## src/rtl/stdp_pkg.sv

```systemverilog
// Shared types and Q1.7 constants for the STDP exponential sequencer.
package stdp_pkg;

    typedef enum logic [2:0] {
        S_IDLE,
        S_ISSUE,
        S_ARM,
        S_WAIT,
        S_APPLY
    } state_t;

    typedef enum logic {
        DIR_LTP,
        DIR_LTD
    } dir_t;

    localparam logic signed [9:0] ONE   = 10'sd128;
    localparam logic signed [8:0] X_MIN = 9'sh100;

    // Negated magnitude as a Q1.7 argument; anything at or beyond 2.0 floors at -2.0.
    function automatic logic signed [8:0] neg_sat_x(input logic [31:0] mag);
        logic [8:0] m;
        m = mag[8:0];
        if (mag >= 32'd256) begin
            return X_MIN;
        end
        return signed'(9'(~m + 9'd1));
    endfunction

endpackage

```

## src/rtl/stdp_exp_sequencer_age.sv

```systemverilog
// Saturating spike-age counter; the all-ones value marks the age as stale.
module spike_age_counter #(
    parameter int AGE_W = 8
) (
    input  logic             clk,
    input  logic             rst,
    input  logic             tick,
    input  logic             clear,
    output logic [AGE_W-1:0] age,
    output logic             stale
);

    assign stale = &age;

    always_ff @(posedge clk) begin
        if (rst) begin
            age <= '1;
        end else if (clear) begin
            age <= '0;
        end else if (tick && !stale) begin
            age <= age + AGE_W'(1);
        end
    end

endmodule

```

## src/rtl/stdp_exp_sequencer.sv

```systemverilog
// STDP controller for one synapse around the 9-bit exponential CORDIC unit.
// Optional WAIT timeout guarded by STDP_EXP_TIMEOUT_EN.
module stdp_exp_sequencer
    import stdp_pkg::*;
#(
    parameter int AGE_W    = 8,
    parameter int DT_SHIFT = 3,
    parameter int W_W      = 8,
    parameter int W_MAX    = 255,
    parameter int A_PLUS   = 16,
    parameter int A_MINUS  = 12,
    parameter int TIMEOUT  = 15
) (
    input  logic                clk,
    input  logic                rst,
    input  logic                tick,
    input  logic                pre_spike,
    input  logic                post_spike,
    input  logic                weight_load,
    input  logic [W_W-1:0]      weight_in,
    output logic [W_W-1:0]      weight_out,
    output logic                update_valid,
    output logic                busy,
    output logic                exp_init,
    output logic signed [8:0]   exp_x,
    input  logic signed [9:0]   exp_value,
`ifdef STDP_EXP_TIMEOUT_EN
    output logic                exp_timeout,
`endif
    input  logic                exp_done
);

    localparam logic [31:0] AMP_P = A_PLUS;
    localparam logic [31:0] AMP_M = A_MINUS;
    localparam logic [31:0] WMAX  = W_MAX;

    logic [AGE_W-1:0] pre_age, post_age;
    logic             pre_stale, post_stale;

    spike_age_counter #(.AGE_W(AGE_W)) u_pre_age (
        .clk   (clk),
        .rst   (rst),
        .tick  (tick),
        .clear (pre_spike),
        .age   (pre_age),
        .stale (pre_stale)
    );

    spike_age_counter #(.AGE_W(AGE_W)) u_post_age (
        .clk   (clk),
        .rst   (rst),
        .tick  (tick),
        .clear (post_spike),
        .age   (post_age),
        .stale (post_stale)
    );

    state_t           state;
    dir_t             dir;
    logic             ltp_pend, ltd_pend;
    logic [AGE_W-1:0] ltp_dt, ltd_dt;
    logic [8:0]       exp_cap;
    logic             ltp_event, ltd_event;
    logic [31:0]      delta, sum;
    logic [W_W-1:0]   w_next;

`ifdef STDP_EXP_TIMEOUT_EN
    localparam int CNT_W = $clog2(TIMEOUT + 1);
    logic [CNT_W-1:0] wait_cnt;
`endif

    assign ltp_event = post_spike && !pre_spike && !pre_stale;
    assign ltd_event = pre_spike && !post_spike && !post_stale;

    // Scaled exp result and the saturated weight it would produce.
    always_comb begin
        delta  = (((dir == DIR_LTP) ? AMP_P : AMP_M) * {23'd0, exp_cap}) >> 7;
        sum    = 32'(weight_out) + delta;
        w_next = weight_out;
        if (dir == DIR_LTP) begin
            w_next = (sum > WMAX) ? W_W'(WMAX) : sum[W_W-1:0];
        end else begin
            w_next = (delta >= 32'(weight_out)) ? '0 : weight_out - delta[W_W-1:0];
        end
    end

    always_ff @(posedge clk) begin
        if (rst) begin
            state        <= S_IDLE;
            dir          <= DIR_LTP;
            ltp_pend     <= 1'b0;
            ltd_pend     <= 1'b0;
            ltp_dt       <= '0;
            ltd_dt       <= '0;
            exp_cap      <= '0;
            weight_out   <= '0;
            update_valid <= 1'b0;
            busy         <= 1'b0;
            exp_init     <= 1'b0;
            exp_x        <= '0;
`ifdef STDP_EXP_TIMEOUT_EN
            wait_cnt     <= '0;
            exp_timeout  <= 1'b0;
`endif
        end else begin
            update_valid <= 1'b0;
            exp_init     <= 1'b0;
            if (weight_load) begin
                weight_out <= weight_in;
            end
            case (state)
                S_IDLE: begin
                    if (ltp_pend) begin
                        dir      <= DIR_LTP;
                        exp_x    <= neg_sat_x(32'(ltp_dt) << DT_SHIFT);
                        ltp_pend <= 1'b0;
                        exp_init <= 1'b1;
                        busy     <= 1'b1;
                        state    <= S_ISSUE;
                    end else if (ltd_pend) begin
                        dir      <= DIR_LTD;
                        exp_x    <= neg_sat_x(32'(ltd_dt) << DT_SHIFT);
                        ltd_pend <= 1'b0;
                        exp_init <= 1'b1;
                        busy     <= 1'b1;
                        state    <= S_ISSUE;
                    end
                end
                S_ISSUE: state <= S_ARM;
                S_ARM: begin
`ifdef STDP_EXP_TIMEOUT_EN
                    wait_cnt <= '0;
`endif
                    state <= S_WAIT;
                end
                S_WAIT: begin
                    if (exp_done) begin
                        exp_cap <= exp_value[9] ? 9'd0 : exp_value[8:0];
                        state   <= S_APPLY;
                    end
`ifdef STDP_EXP_TIMEOUT_EN
                    else if (wait_cnt == CNT_W'(TIMEOUT - 1)) begin
                        exp_timeout <= 1'b1;
                        busy        <= 1'b0;
                        state       <= S_IDLE;
                    end else begin
                        wait_cnt <= wait_cnt + CNT_W'(1);
                    end
`endif
                end
                S_APPLY: begin
                    if (!weight_load) begin
                        weight_out   <= w_next;
                        update_valid <= 1'b1;
                    end
                    busy  <= 1'b0;
                    state <= S_IDLE;
                end
                default: begin
                    busy  <= 1'b0;
                    state <= S_IDLE;
                end
            endcase
            // A fresh event must survive the same-cycle clear of its pending flag.
            if (ltp_event) begin
                ltp_pend <= 1'b1;
                ltp_dt   <= pre_age;
            end
            if (ltd_event) begin
                ltd_pend <= 1'b1;
                ltd_dt   <= post_age;
            end
        end
    end

endmodule

```

## config.mk

```make
export PLATFORM = asap7
export DESIGN_NAME = stdp_exp_sequencer
export DESIGN_NICKNAME = d
export VERILOG_FILES = /design/src/rtl/stdp_pkg.sv /design/src/rtl/stdp_exp_sequencer_age.sv /design/src/rtl/stdp_exp_sequencer.sv
export SDC_FILE = /design/constraint.sdc
export NUM_CORES = 1
export LEC_CHECK = 0
export ABC_AREA = 1
export BUFFER_PORTS_ARGS = -buffer_cell BUFx4_ASAP7_75t_R
export CAP_MARGIN = 20
export CORE_ASPECT_RATIO = 2
export CORE_UTILIZATION = 35
export CORNER = BC
export DETAILED_ROUTE_END_ITERATION = 10
export PLACE_DENSITY = 0.52
export SLEW_MARGIN = 20
export SYNTH_ARGS = -nofsm -noshare
export SYNTH_HDL_FRONTEND = slang
export SYNTH_SLANG_ARGS = --single-unit
```

## constraint.sdc

```tcl
# times in ps, capacitances in fF
create_clock -name clk -period 660 [get_ports clk]
set_clock_uncertainty 10 [all_clocks]
set_input_delay 0 -clock clk [delete_from_list [all_inputs] [get_ports clk]]
set_output_delay 0 -clock clk [all_outputs]
set_load 2 [all_outputs]
```

==> metrics.txt, run 1 <==
#FFs+latches synth=64; CTS sink cnt=64; # DRC=0; Final min period=488.2 ps; Slew @ Worst Pin=220.0 ps; # rows=76; clk slew on worst S/H paths=17 ps; Detail Route Antenna Nets=0; most frequent cells in the layout=86 x INVx1, 71 x BUFx2, 64 x DFFHQNx1; Detailed Place HPWL=around 1.3 mm; kind of critical path=register to register; drt first pass iters=3; M2 WL=504 um; Post-Layout Cell Count=882; critical path required time=approximately 690 ps; RSZ-0062 raised after global routing=false; Post-Place Setup Slack=183.5 ps; Slowest-stage cell, CP=DFFHQNx1; Max FO, Critical Path=17; Detailed Route Iter0 Violations=69; Syn Area/Cell=0.1216 um2; RR Startpoint=dir; reg2reg end=weight_out[6]; root buffer cell=BUFx4; WHS Path Cells=4; CP Capture Type=register; synth-to-layout area growth=17.28%; total core area=211.6 um2; Yosys Warn Count=1; GPL Wtd Cong=0.5582; IO Count=45; CTS tree=done; Leak Pwr=53.47 nW; Peak VDD IR=1.840 mV; area of the mapped netlist=75.61 um2; CP startpoint kind=register; chip height=22.79 um; first-pass GRT wire length=2.627 mm; period utilization=73.97%; hold endpoint=exp_cap[7]; H-tree depth=3; Post-CTS Hold Buffers=71; grt ovf=0; type of the worst min-delay path=input port to register; count of final setup violators=0; outcome=finished, final reports clean; Post-CTS Resized=0; Max Buffers Root-to-Sink=2; Initial Utilization=35.73%; crit path cell chain=INVx11 -> NAND2x1 -> NOR2x1 -> OAI21x1 -> NAND2x1 -> INVx1 -> FAx1 -> AOI21x1 -> NOR2x1 -> FAx1 -> INVx1 -> AOI21x1 -> AOI21x1 -> NAND2x1 -> AOI21x1 -> XOR2x2 -> OAI21x1 -> NAND2x1 -> AOI21x1 -> BUFx2; Core Util, Final=between 40% and 50%; WL M3=1.002 mm; Placed Cells=795; setup TNS=0 ps; gate count of the mapped netlist=622; Final #Nets=755; Reg2Reg Depth=20; flop2flop setup slack=172 ps; sequential share of the synthesized area=about a quarter; Synth cell types=40; Worst-Skew Late Latency=46 ps; worst min-delay path startpoint=exp_value[9]; vias per std cell=6.135; M4 wire len=59 um; die width=12.39 um; number of global-route vias before repair=around 5500; share of post-route cells with drive strength above 1=32.74%; Critical Path Most Common Cell=AOI21x1; arrival time worst endpoint=517 ps; GRT Util Overall=7.414%; Slew Viols, Final=0; n_diodes=0; Slew HR=31.25%; Peak Freq=2048 MHz; drt wl/cell=roughly 1.9 um; crit-path leading delay family=flip-flops; max_cap viols=0; worst hold slack=2.660 ps; Worst Setup Slack, final=~170 ps; Cell Pwr Density=7081 nW/um2; final hold violation count=0; input/output buffers=just over 40; slowest cell delay on critical path=119 ps; setup repair bufs after CTS=0; leading cell type in the layout, fill and taps excluded=INVx1; via count=around 5400; worst path bufs/invs=4; largest net degree at the start of global routing=36; WL final=1.640 mm; clock buffer count from CTS=9; die footprint=282.4 um2
[worst min-delay path, delay by kind of cell]
kind	cells	cell delay, ps
AO/OA/AOI/OAI	2	41
buffers and inverters	2	29
[Yosys cell counts]
cell       n  share of area (%)
INVx1     86                5.0
DFFHQNx1  64                 25
AOI21x1   63                9.7
NAND2x1   60                6.9
OAI21x1   54                8.3
AO21x1    48                5.6
NOR2x1    38                4.4
AND3x1    27                3.1
AND2x2    16                1.9
NAND2x2   15                2.9
OA21x2    15                2.0
BUFx2     14                1.3
NOR2x2    14                2.7
NAND3x1   12                2.5
OA211x2   12                1.9
XOR2x2    12                2.5
AO221x1    8                1.5
INVx2      7               0.54
NOR3x1     7                1.5
NAND3x2    6                2.3
AOI22x1    5               0.96
BUFx12f    5                1.7
FAx1       5                1.3
AO32x1     3               0.46
INVx3      3               0.29
OR2x2      3               0.35
XNOR2x2    3               0.64
AND4x1     2               0.27
AO22x1     2               0.35
AOI221x1   2               0.54
INVx4      2               0.23
AOI211x1   1               0.23
BUFx3      1               0.12
BUFx4f     1               0.15
BUFx6f     1               0.19
INVx11     1               0.25
INVx6      1               0.15
INVx8      1               0.19
OR3x1      1               0.12
TIELOx1    1              0.058
[metrics by stage]
step           instance area (um2)  power, mW
6_report                     88.68     0.6279
5_1_grt                      88.68     0.6502
4_1_cts                      88.68     0.6317
3_5_place_dp                 81.63     0.5040
3_3_place_gp                 81.63     0.5012
2_1_floorplan                75.70     0.4695
[how the worst max path moves through the flow]
| stage | from | end | slack (ps) | cells past startpoint |
|---|---|---|---|---|
| after floorplan | dir | weight_out[5] | 275 | 22 |
| after global placement | dir | weight_out[5] | 188 | 18 |
| after detailed placement | dir | weight_out[5] | 183 | 20 |
| after CTS | dir | weight_out[6] | 173 | 20 |
| after global routing | dir | weight_out[4] | 149 | 20 |
| final | dir | weight_out[6] | 172 | 20 |
[kinds of logic after synthesis]
group | Yosys count | share of synthesized area, %
XOR/XNOR | 15 | 3.182
flip-flops | 64 | 24.68
buffers and inverters | 123 | 10.18
AND/OR/NAND/NOR | 201 | 28.98
AO/OA/AOI/OAI | 213 | 31.57
other | 1 | 0.05785
adder cells (fa/ha/maj) | 5 | 1.350
[sequential cells by signal, indices dropped and copies added, names as in the netlist]
signal and count:
ltd_pend 1, update_valid 1, dir 1, state 3, busy 1, weight_out 8, exp_init 1, exp_cap 9
u_pre_age.age 8, u_post_age.age 8, ltp_dt 8, ltd_dt 8, ltp_pend 1, exp_x 6
[where the power goes]
| group | internal [mW] | total [mW] | switching (mW) |
|---|---|---|---|
| Combinational | 0.134 | 0.318 | 0.183 |
| Sequential | 0.168 | 0.191 | 0.0226 |
| Clock | 0.0627 | 0.119 | 0.0565 |
| Total | 0.365 | 0.628 | 0.263 |
[routing by layer]
layer,GRT usage (%),vias to the layer above,share of wire [%]
M7,0,-,0
M6,0,0,0
M5,2.928,0,4.6
M4,1.146,46,3.6
M3,18.88,151,61
M2,12.23,2965,31
M1,-,2249,-
[final cells by class]
cell class,count,area [um2]
Sequential cell,64,18.66
Timing Repair Buffer,112,9.360
Fill cell,1116,123.0
Tie cell,3,0.1312
Clock inverter,3,0.2479
Inverter,101,5.016
Multi-Input combinational cell,434,49.21
Clock buffer,13,1.618
Tap cell,152,4.432
No activity file was read; power rests on OpenSTA's default activity.
==> run 2: changes to the inputs <==
==> constraint.sdc (replaced) <==
# times in ps, capacitances in fF
create_clock -name clk -period 500 [get_ports clk]
set_clock_uncertainty 10 [all_clocks]
set_input_delay 0 -clock clk [delete_from_list [all_inputs] [get_ports clk]]
set_output_delay 0 -clock clk [all_outputs]
set_load 2 [all_outputs]
==> metrics.txt, run 2 (synthesized netlist as in run 1, its figures left out) <==
die width=12.39 um (unchanged); Area after DPL=81.81 um2 (+0.21%); WHS Path Cells=4 (unchanged); outcome=finished, final reports clean; vias per std cell=6.056 (-1.3%); largest register by flop count=exp_cap; flop2flop setup slack=58 ps (-114 ps); most frequent cells in the layout=86 x INVx1, 74 x BUFx2, 64 x DFFHQNx1; Critical Path Most Common Cell=AOI21x1; CP startpoint kind=register; synth-to-layout area growth=18.72%; drt first pass iters=4 (+1); crit-path leading delay family=compound AO/OA/AOI/OAI gates; Reg2Reg Depth=20 (unchanged); Slowest-stage cell, CP=DFFHQNx1; count of final setup violators=0 (unchanged); Max Buffers Root-to-Sink=2 (unchanged); leading cell type in the layout, fill and taps excluded=INVx1; input/output buffers=41 (unchanged); type of the worst min-delay path=input port to register; fin area=89.77 um2 (+1.2%); Detailed Route Iter0 Violations=75 (+8.7%); setup TNS=0 ps (unchanged); worst path bufs/invs=4 (unchanged); final hold violation count=0 (unchanged); Final min period=441.8 ps (-46.48 ps); setup repair bufs after CTS=0 (unchanged); slowest cell delay on critical path=84 ps (-35 ps); drt wl/cell=1.858 um (about the same); first-pass GRT wire length=2.655 mm (+1.1%); Detailed Place HPWL=1.326 mm (-0.67%); kind of critical path=register to register; chip height=22.79 um (unchanged); CP endpoint=weight_out[6]; Slew HR=31.63% (+0.38 points); Initial Utilization=35.73% (unchanged); Cell Pwr Density=9776 nW/um2 (+38%); max_cap viols=0 (unchanged); Max FO, Critical Path=14 (-3); Peak VDD IR=2.865 mV (+56%); worst hold slack=2.462 ps (-0.1982 ps); share of post-route cells with drive strength above 1=33.20% (+0.46 points); arrival time worst endpoint=471 ps (-46 ps); n_diodes=0 (unchanged); Final #Nets=760 (+0.66%); root buffer cell=BUFx4; RR Startpoint=dir; WL final=1.648 mm (+0.49%); RSZ-0062 raised after global routing=false; Detail Route Antenna Nets=0 (unchanged); Peak Freq=2264 MHz (+11%); GRT Util Overall=7.519% (+0.11 points); Worst-Skew Late Latency=47 ps (about the same); grt ovf=0 (unchanged); Slew Viols, Final=0 (unchanged); period utilization=88.35% (+14 points); number of global-route vias before repair=5576 (+0.81%); Pwr Total=0.8776 mW (+40%); CTS sink cnt=64 (unchanged); Leak Pwr=54.77 nW (+2.4%); # DRC=0 (unchanged); CP startpoint=dir; H-tree depth=3 (unchanged); IO Count=45 (unchanged); max reg flops=9 (unchanged); critical path required time=529 ps (-160 ps); total core area=211.6 um2 (unchanged); Slew @ Worst Pin=218.8 ps (-1.207 ps); clk slew on worst S/H paths=16 ps (about the same); largest net degree at the start of global routing=36 (unchanged); clock buffer count from CTS=9 (unchanged); crit path cell chain=INVx11 -> NAND2x1 -> NOR2x1 -> OAI21x1 -> NAND2x1 -> INVx1 -> FAx1 -> AOI21x1 -> NOR2x1 -> FAx1 -> INVx1 -> AOI21x1 -> AOI21x1 -> NAND2x1 -> AOI21x1 -> XOR2x2 -> OAI21x1 -> NAND2x1 -> AOI21x1 -> BUFx2; CP Capture Type=register; die footprint=282.4 um2 (unchanged); CTS tree=done; reg2reg end=weight_out[6]; via count=5372 (-0.72%); critical path depth in cells=20 (unchanged); # rows=76 (unchanged); GPL Wtd Cong=0.5580 (about the same)
## run 2: cell types whose count changed in the layout (fill, tap and decap cells not counted), sizes merged
cell  delta
BUF      +7
INV      -2
## run 2: per-layer routing
| metal | vias to the layer above | routed length, um | global-route usage, % |
|---|---|---|---|
| M4 | 42 | 49 | 1.346 |
| M1 | 2258 | - | - |
| M6 | 0 | 0 | 0 |
| M5 | 0 | 65 | 2.698 |
| M3 | 131 | 1018 | 19.17 |
| M7 | - | 0 | 0 |
| M2 | 2941 | 514 | 12.45 |
## run 2: through the flow
stage / util (%) / setup WS, ps / std cells
after global routing: 42.42 / 43.00 / 887
after global placement: 38.65 / 75.75 / 797
after detailed placement: 38.65 / 71.29 / 797
final: 42.42 / 58.25 / 887
after floorplan: - / 115.4 / 624
after CTS: 42.42 / 61.99 / 887
## run 2: repair_timing
item | in CTS | in global routing
hold buffers | 74 | 0
resized for setup | 0 | 0
endpoints found under the hold margin | 56 | 0
endpoints found under the setup margin | 0 | 0
## run 2: tightest hold or removal path, cell delays in order
cell,delay [ps]
BUFx4,14
INVx1,15
AO21x1,19
OA211x2,23
## run 2: area by class of cell
cell class              count  area, um2
flip-flops and latches     64      18.66
fillers                  1119      121.9
well taps                 152      4.432
inverters                 101      5.016
clock inverters             1    0.07290
clock buffers              15      2.493
multi-input cells         434      49.21
tie cells                   3     0.1312
repair buffers            117      9.754
## run 2: worst min-delay path by stage
| stage | start | end | slack, ps |
|---|---|---|---|
| 4_1_cts | exp_value[9] | exp_cap[4] | 0.2 |
| 3_3_place_gp | exp_done | state[2] | 10 |
| 6_report | exp_value[9] | exp_cap[4] | 2 |
| 2_1_floorplan | exp_done | state[2] | -10 |
| 5_1_grt | tick | u_post_age.age[7] | 3 |
| 3_5_place_dp | exp_done | state[2] | 10 |
## run 2: power breakdown
group | total [mW] | switching, mW | internal (mW)
Sequential | 0.248 | 0.0256 | 0.222
Clock | 0.208 | 0.0752 | 0.133
Combinational | 0.422 | 0.246 | 0.175
==> run 3: changes to the inputs <==
--- a/config.mk
+++ b/config.mk
@@ -5,14 +5,13 @@
 export SDC_FILE = /design/constraint.sdc
 export NUM_CORES = 1
 export LEC_CHECK = 0
-export ABC_AREA = 1
 export BUFFER_PORTS_ARGS = -buffer_cell BUFx4_ASAP7_75t_R
 export CAP_MARGIN = 20
 export CORE_ASPECT_RATIO = 2
 export CORE_UTILIZATION = 35
 export CORNER = BC
 export DETAILED_ROUTE_END_ITERATION = 10
-export PLACE_DENSITY = 0.52
+export PLACE_DENSITY = 0.53
 export SLEW_MARGIN = 20
 export SYNTH_ARGS = -nofsm -noshare
 export SYNTH_HDL_FRONTEND = slang
==> metrics.txt, run 3 <==
clk slew on worst S/H paths=17 ps (about the same); Slew @ Worst Pin=212.4 ps (-6.389 ps); Synth cell types=44 (+10%); Peak Freq=2352 MHz (+3.9%); clock buffer count from CTS=9 (unchanged); WL final=1.395 mm (-15%); grt ovf=0 (unchanged); GRT Util Overall=7.033% (-0.49 points); M2 WL=464 um (-9.7%); Cell Pwr Density=6887 nW/um2 (-30%); total core area=180.6 um2 (-15%); drt first pass iters=4 (unchanged); chip height=21.21 um (-6.9%); H-tree depth=3 (unchanged); root buffer cell=BUFx4; Main synth FF type=DFFHQNx1; area of the mapped netlist=64.62 um2 (-15%); period utilization=85.02% (-3.3 points); leading cell type in the layout, fill and taps excluded=BUFx2; worst min-delay path startpoint=exp_value[9]; Synth top area share=28.88% (+4.2 points); GPL Wtd Cong=0.5417 (-2.9%); most frequent cells in the layout=68 x BUFx2, 64 x DFFHQNx1, 61 x INVx1; final hold violation count=0 (unchanged); largest net degree at the start of global routing=44 (+22%); Worst-Skew Late Latency=47 ps (about the same); Leak Pwr=50.68 nW (-7.5%); Slew HR=33.62% (+2.0 points); critical path required time=529 ps (about the same); via count=4768 (-11%); CP startpoint kind=register; # DRC=0 (unchanged); drt wl/cell=1.816 um (-2.2%); count of final setup violators=0 (unchanged); synth-to-layout area growth=20.08%; M4 wire len=49 um (unchanged); vias per std cell=6.208 (+2.5%); number of global-route vias before repair=4606 (-17%); WL M3=836 um (-18%); top post-synthesis cells by area=DFFHQNx1 29%, NAND2x1 5.7%, OA21x2 5.5%, AO21x1 4.7%, OA211x2 4.2%; IO Count=45 (unchanged); setup TNS=0 ps (unchanged); gate count of the mapped netlist=530 (-15%); arrival time worst endpoint=455 ps (-17 ps); first-pass GRT wire length=2.211 mm (-17%); Max FO, Critical Path=13 (-1); sequential share of the synthesized area=28.88% (+4.2 points); Initial Utilization=35.77% (+0.045 points); CTS sink cnt=64 (unchanged); max_cap viols=0 (unchanged); Post-CTS Resized=0 (unchanged); Slew Viols, Final=0 (unchanged); type of the worst min-delay path=input port to register; CTS tree=done; most numerous cell in the Yosys netlist=DFFHQNx1; Detailed Place HPWL=1.104 mm (-17%); Final min period=425.1 ps (-16.64 ps); CP Capture Type=register; largest register by flop count=exp_cap; Peak VDD IR=1.762 mV (-39%); Detailed Route Iter0 Violations=100 (+33%); # rows=70 (-7.9%); input/output buffers=41 (unchanged); CP startpoint=dir; RSZ-0062 raised after global routing=false; Syn Area/Cell=0.1219 um2 (+0.30%); Detail Route Antenna Nets=0 (unchanged); Yosys Warn Count=1 (unchanged); #FFs+latches synth=64 (unchanged); die width=11.61 um (-6.3%); Top Layer Used=M5; die footprint=246.2 um2 (-13%); n_diodes=0 (unchanged); RR Startpoint=dir; fraction of registers with async set/reset=0% (unchanged); Max Buffers Root-to-Sink=2 (unchanged); leading area contributor after synthesis=DFFHQNx1; Final #Nets=656 (-14%); share of post-route cells with drive strength above 1=43.95% (+11 points); worst hold slack=1.144 ps (-1.318 ps); outcome=finished, final reports clean; list of most frequent post-synthesis cells=64 x DFFHQNx1, 61 x INVx1, 42 x NAND2x1, 35 x AO21x1, 35 x OA21x2; kind of critical path=register to register; max reg flops=9 (unchanged)
## run 3: final cells by class
class | instances | area, um2
fill | 954 | 103.1
tap | 140 | 4.082
clock buffer | 12 | 1.910
multi-input combinational | 372 | 40.49
timing repair buffer | 111 | 9.317
inverter | 65 | 2.931
clock inverter | 1 | 0.07290
sequential | 64 | 18.66
tie | 3 | 0.1312
## run 3: logic make-up after synthesis
family,count (synthesis),synth area share [%]
buf+inv,93,8.394
fa+ha+maj,13,3.204
simple gates,186,26.26
xor+xnor,28,6.949
other cells,1,0.06769
flops,64,28.88
compound gates,145,26.24
## run 3: worst paths after layout
check	depth (start not counted)	endpoint	slack [ps]
setup reg to reg	16	weight_out[5]	75
hold reg to reg	2	exp_x[3]	35
setup / recovery	16	weight_out[5]	75
hold / removal	5	exp_cap[1]	1
## run 3: metrics by stage
step	total power [mW]	instances	util (%)	setup slack, ps	area [um2]
4_1_cts	0.5382	768	42.95	75.30	77.59
5_1_grt	0.5494	768	42.95	59.66	77.59
2_1_floorplan	0.3332	532	-	109.7	64.71
3_3_place_gp	0.3562	687	39.11	75.51	70.65
6_report	0.5344	768	42.95	74.89	77.59
3_5_place_dp	0.3567	687	39.11	72.82	70.65
## run 3: power by group
part           leakage (nW)  internal [mW]  switching [mW]
clock                  1.73          0.102          0.0718
sequential             10.1          0.211          0.0184
combinational          38.8         0.0758          0.0551
total                  50.7          0.389           0.145
## run 3: repair_timing
item,4_1_cts,5_1_grt
endpoints found under the hold margin,41,0
hold buffers,68,0
setup endpoints to repair,0,0
setup buffers,0,0
## run 3: worst max-delay path: stages, from the launching register on
cell and delay (ps):
DFFHQNx1 73, INVx2 28, AO21x1 22, OA31x2 24, FAx1 25, INVx1 10
OA21x2 16, AND2x2 17, OR2x2 21, FAx1 19, INVx1 18, FAx1 29
MAJx2 28, MAJx2 18, XOR2x2 24, AO21x1 13, AO221x1 20
## run 3: layer usage
| metal | track usage (%) | up-vias |
|---|---|---|
| M1 | - | 1997 |
| M2 | 12.04 | 2608 |
| M3 | 17.43 | 130 |
| M4 | 1.574 | 33 |
| M5 | 2.446 | 0 |
| M6 | 0 | 0 |
| M7 | 0 | - |
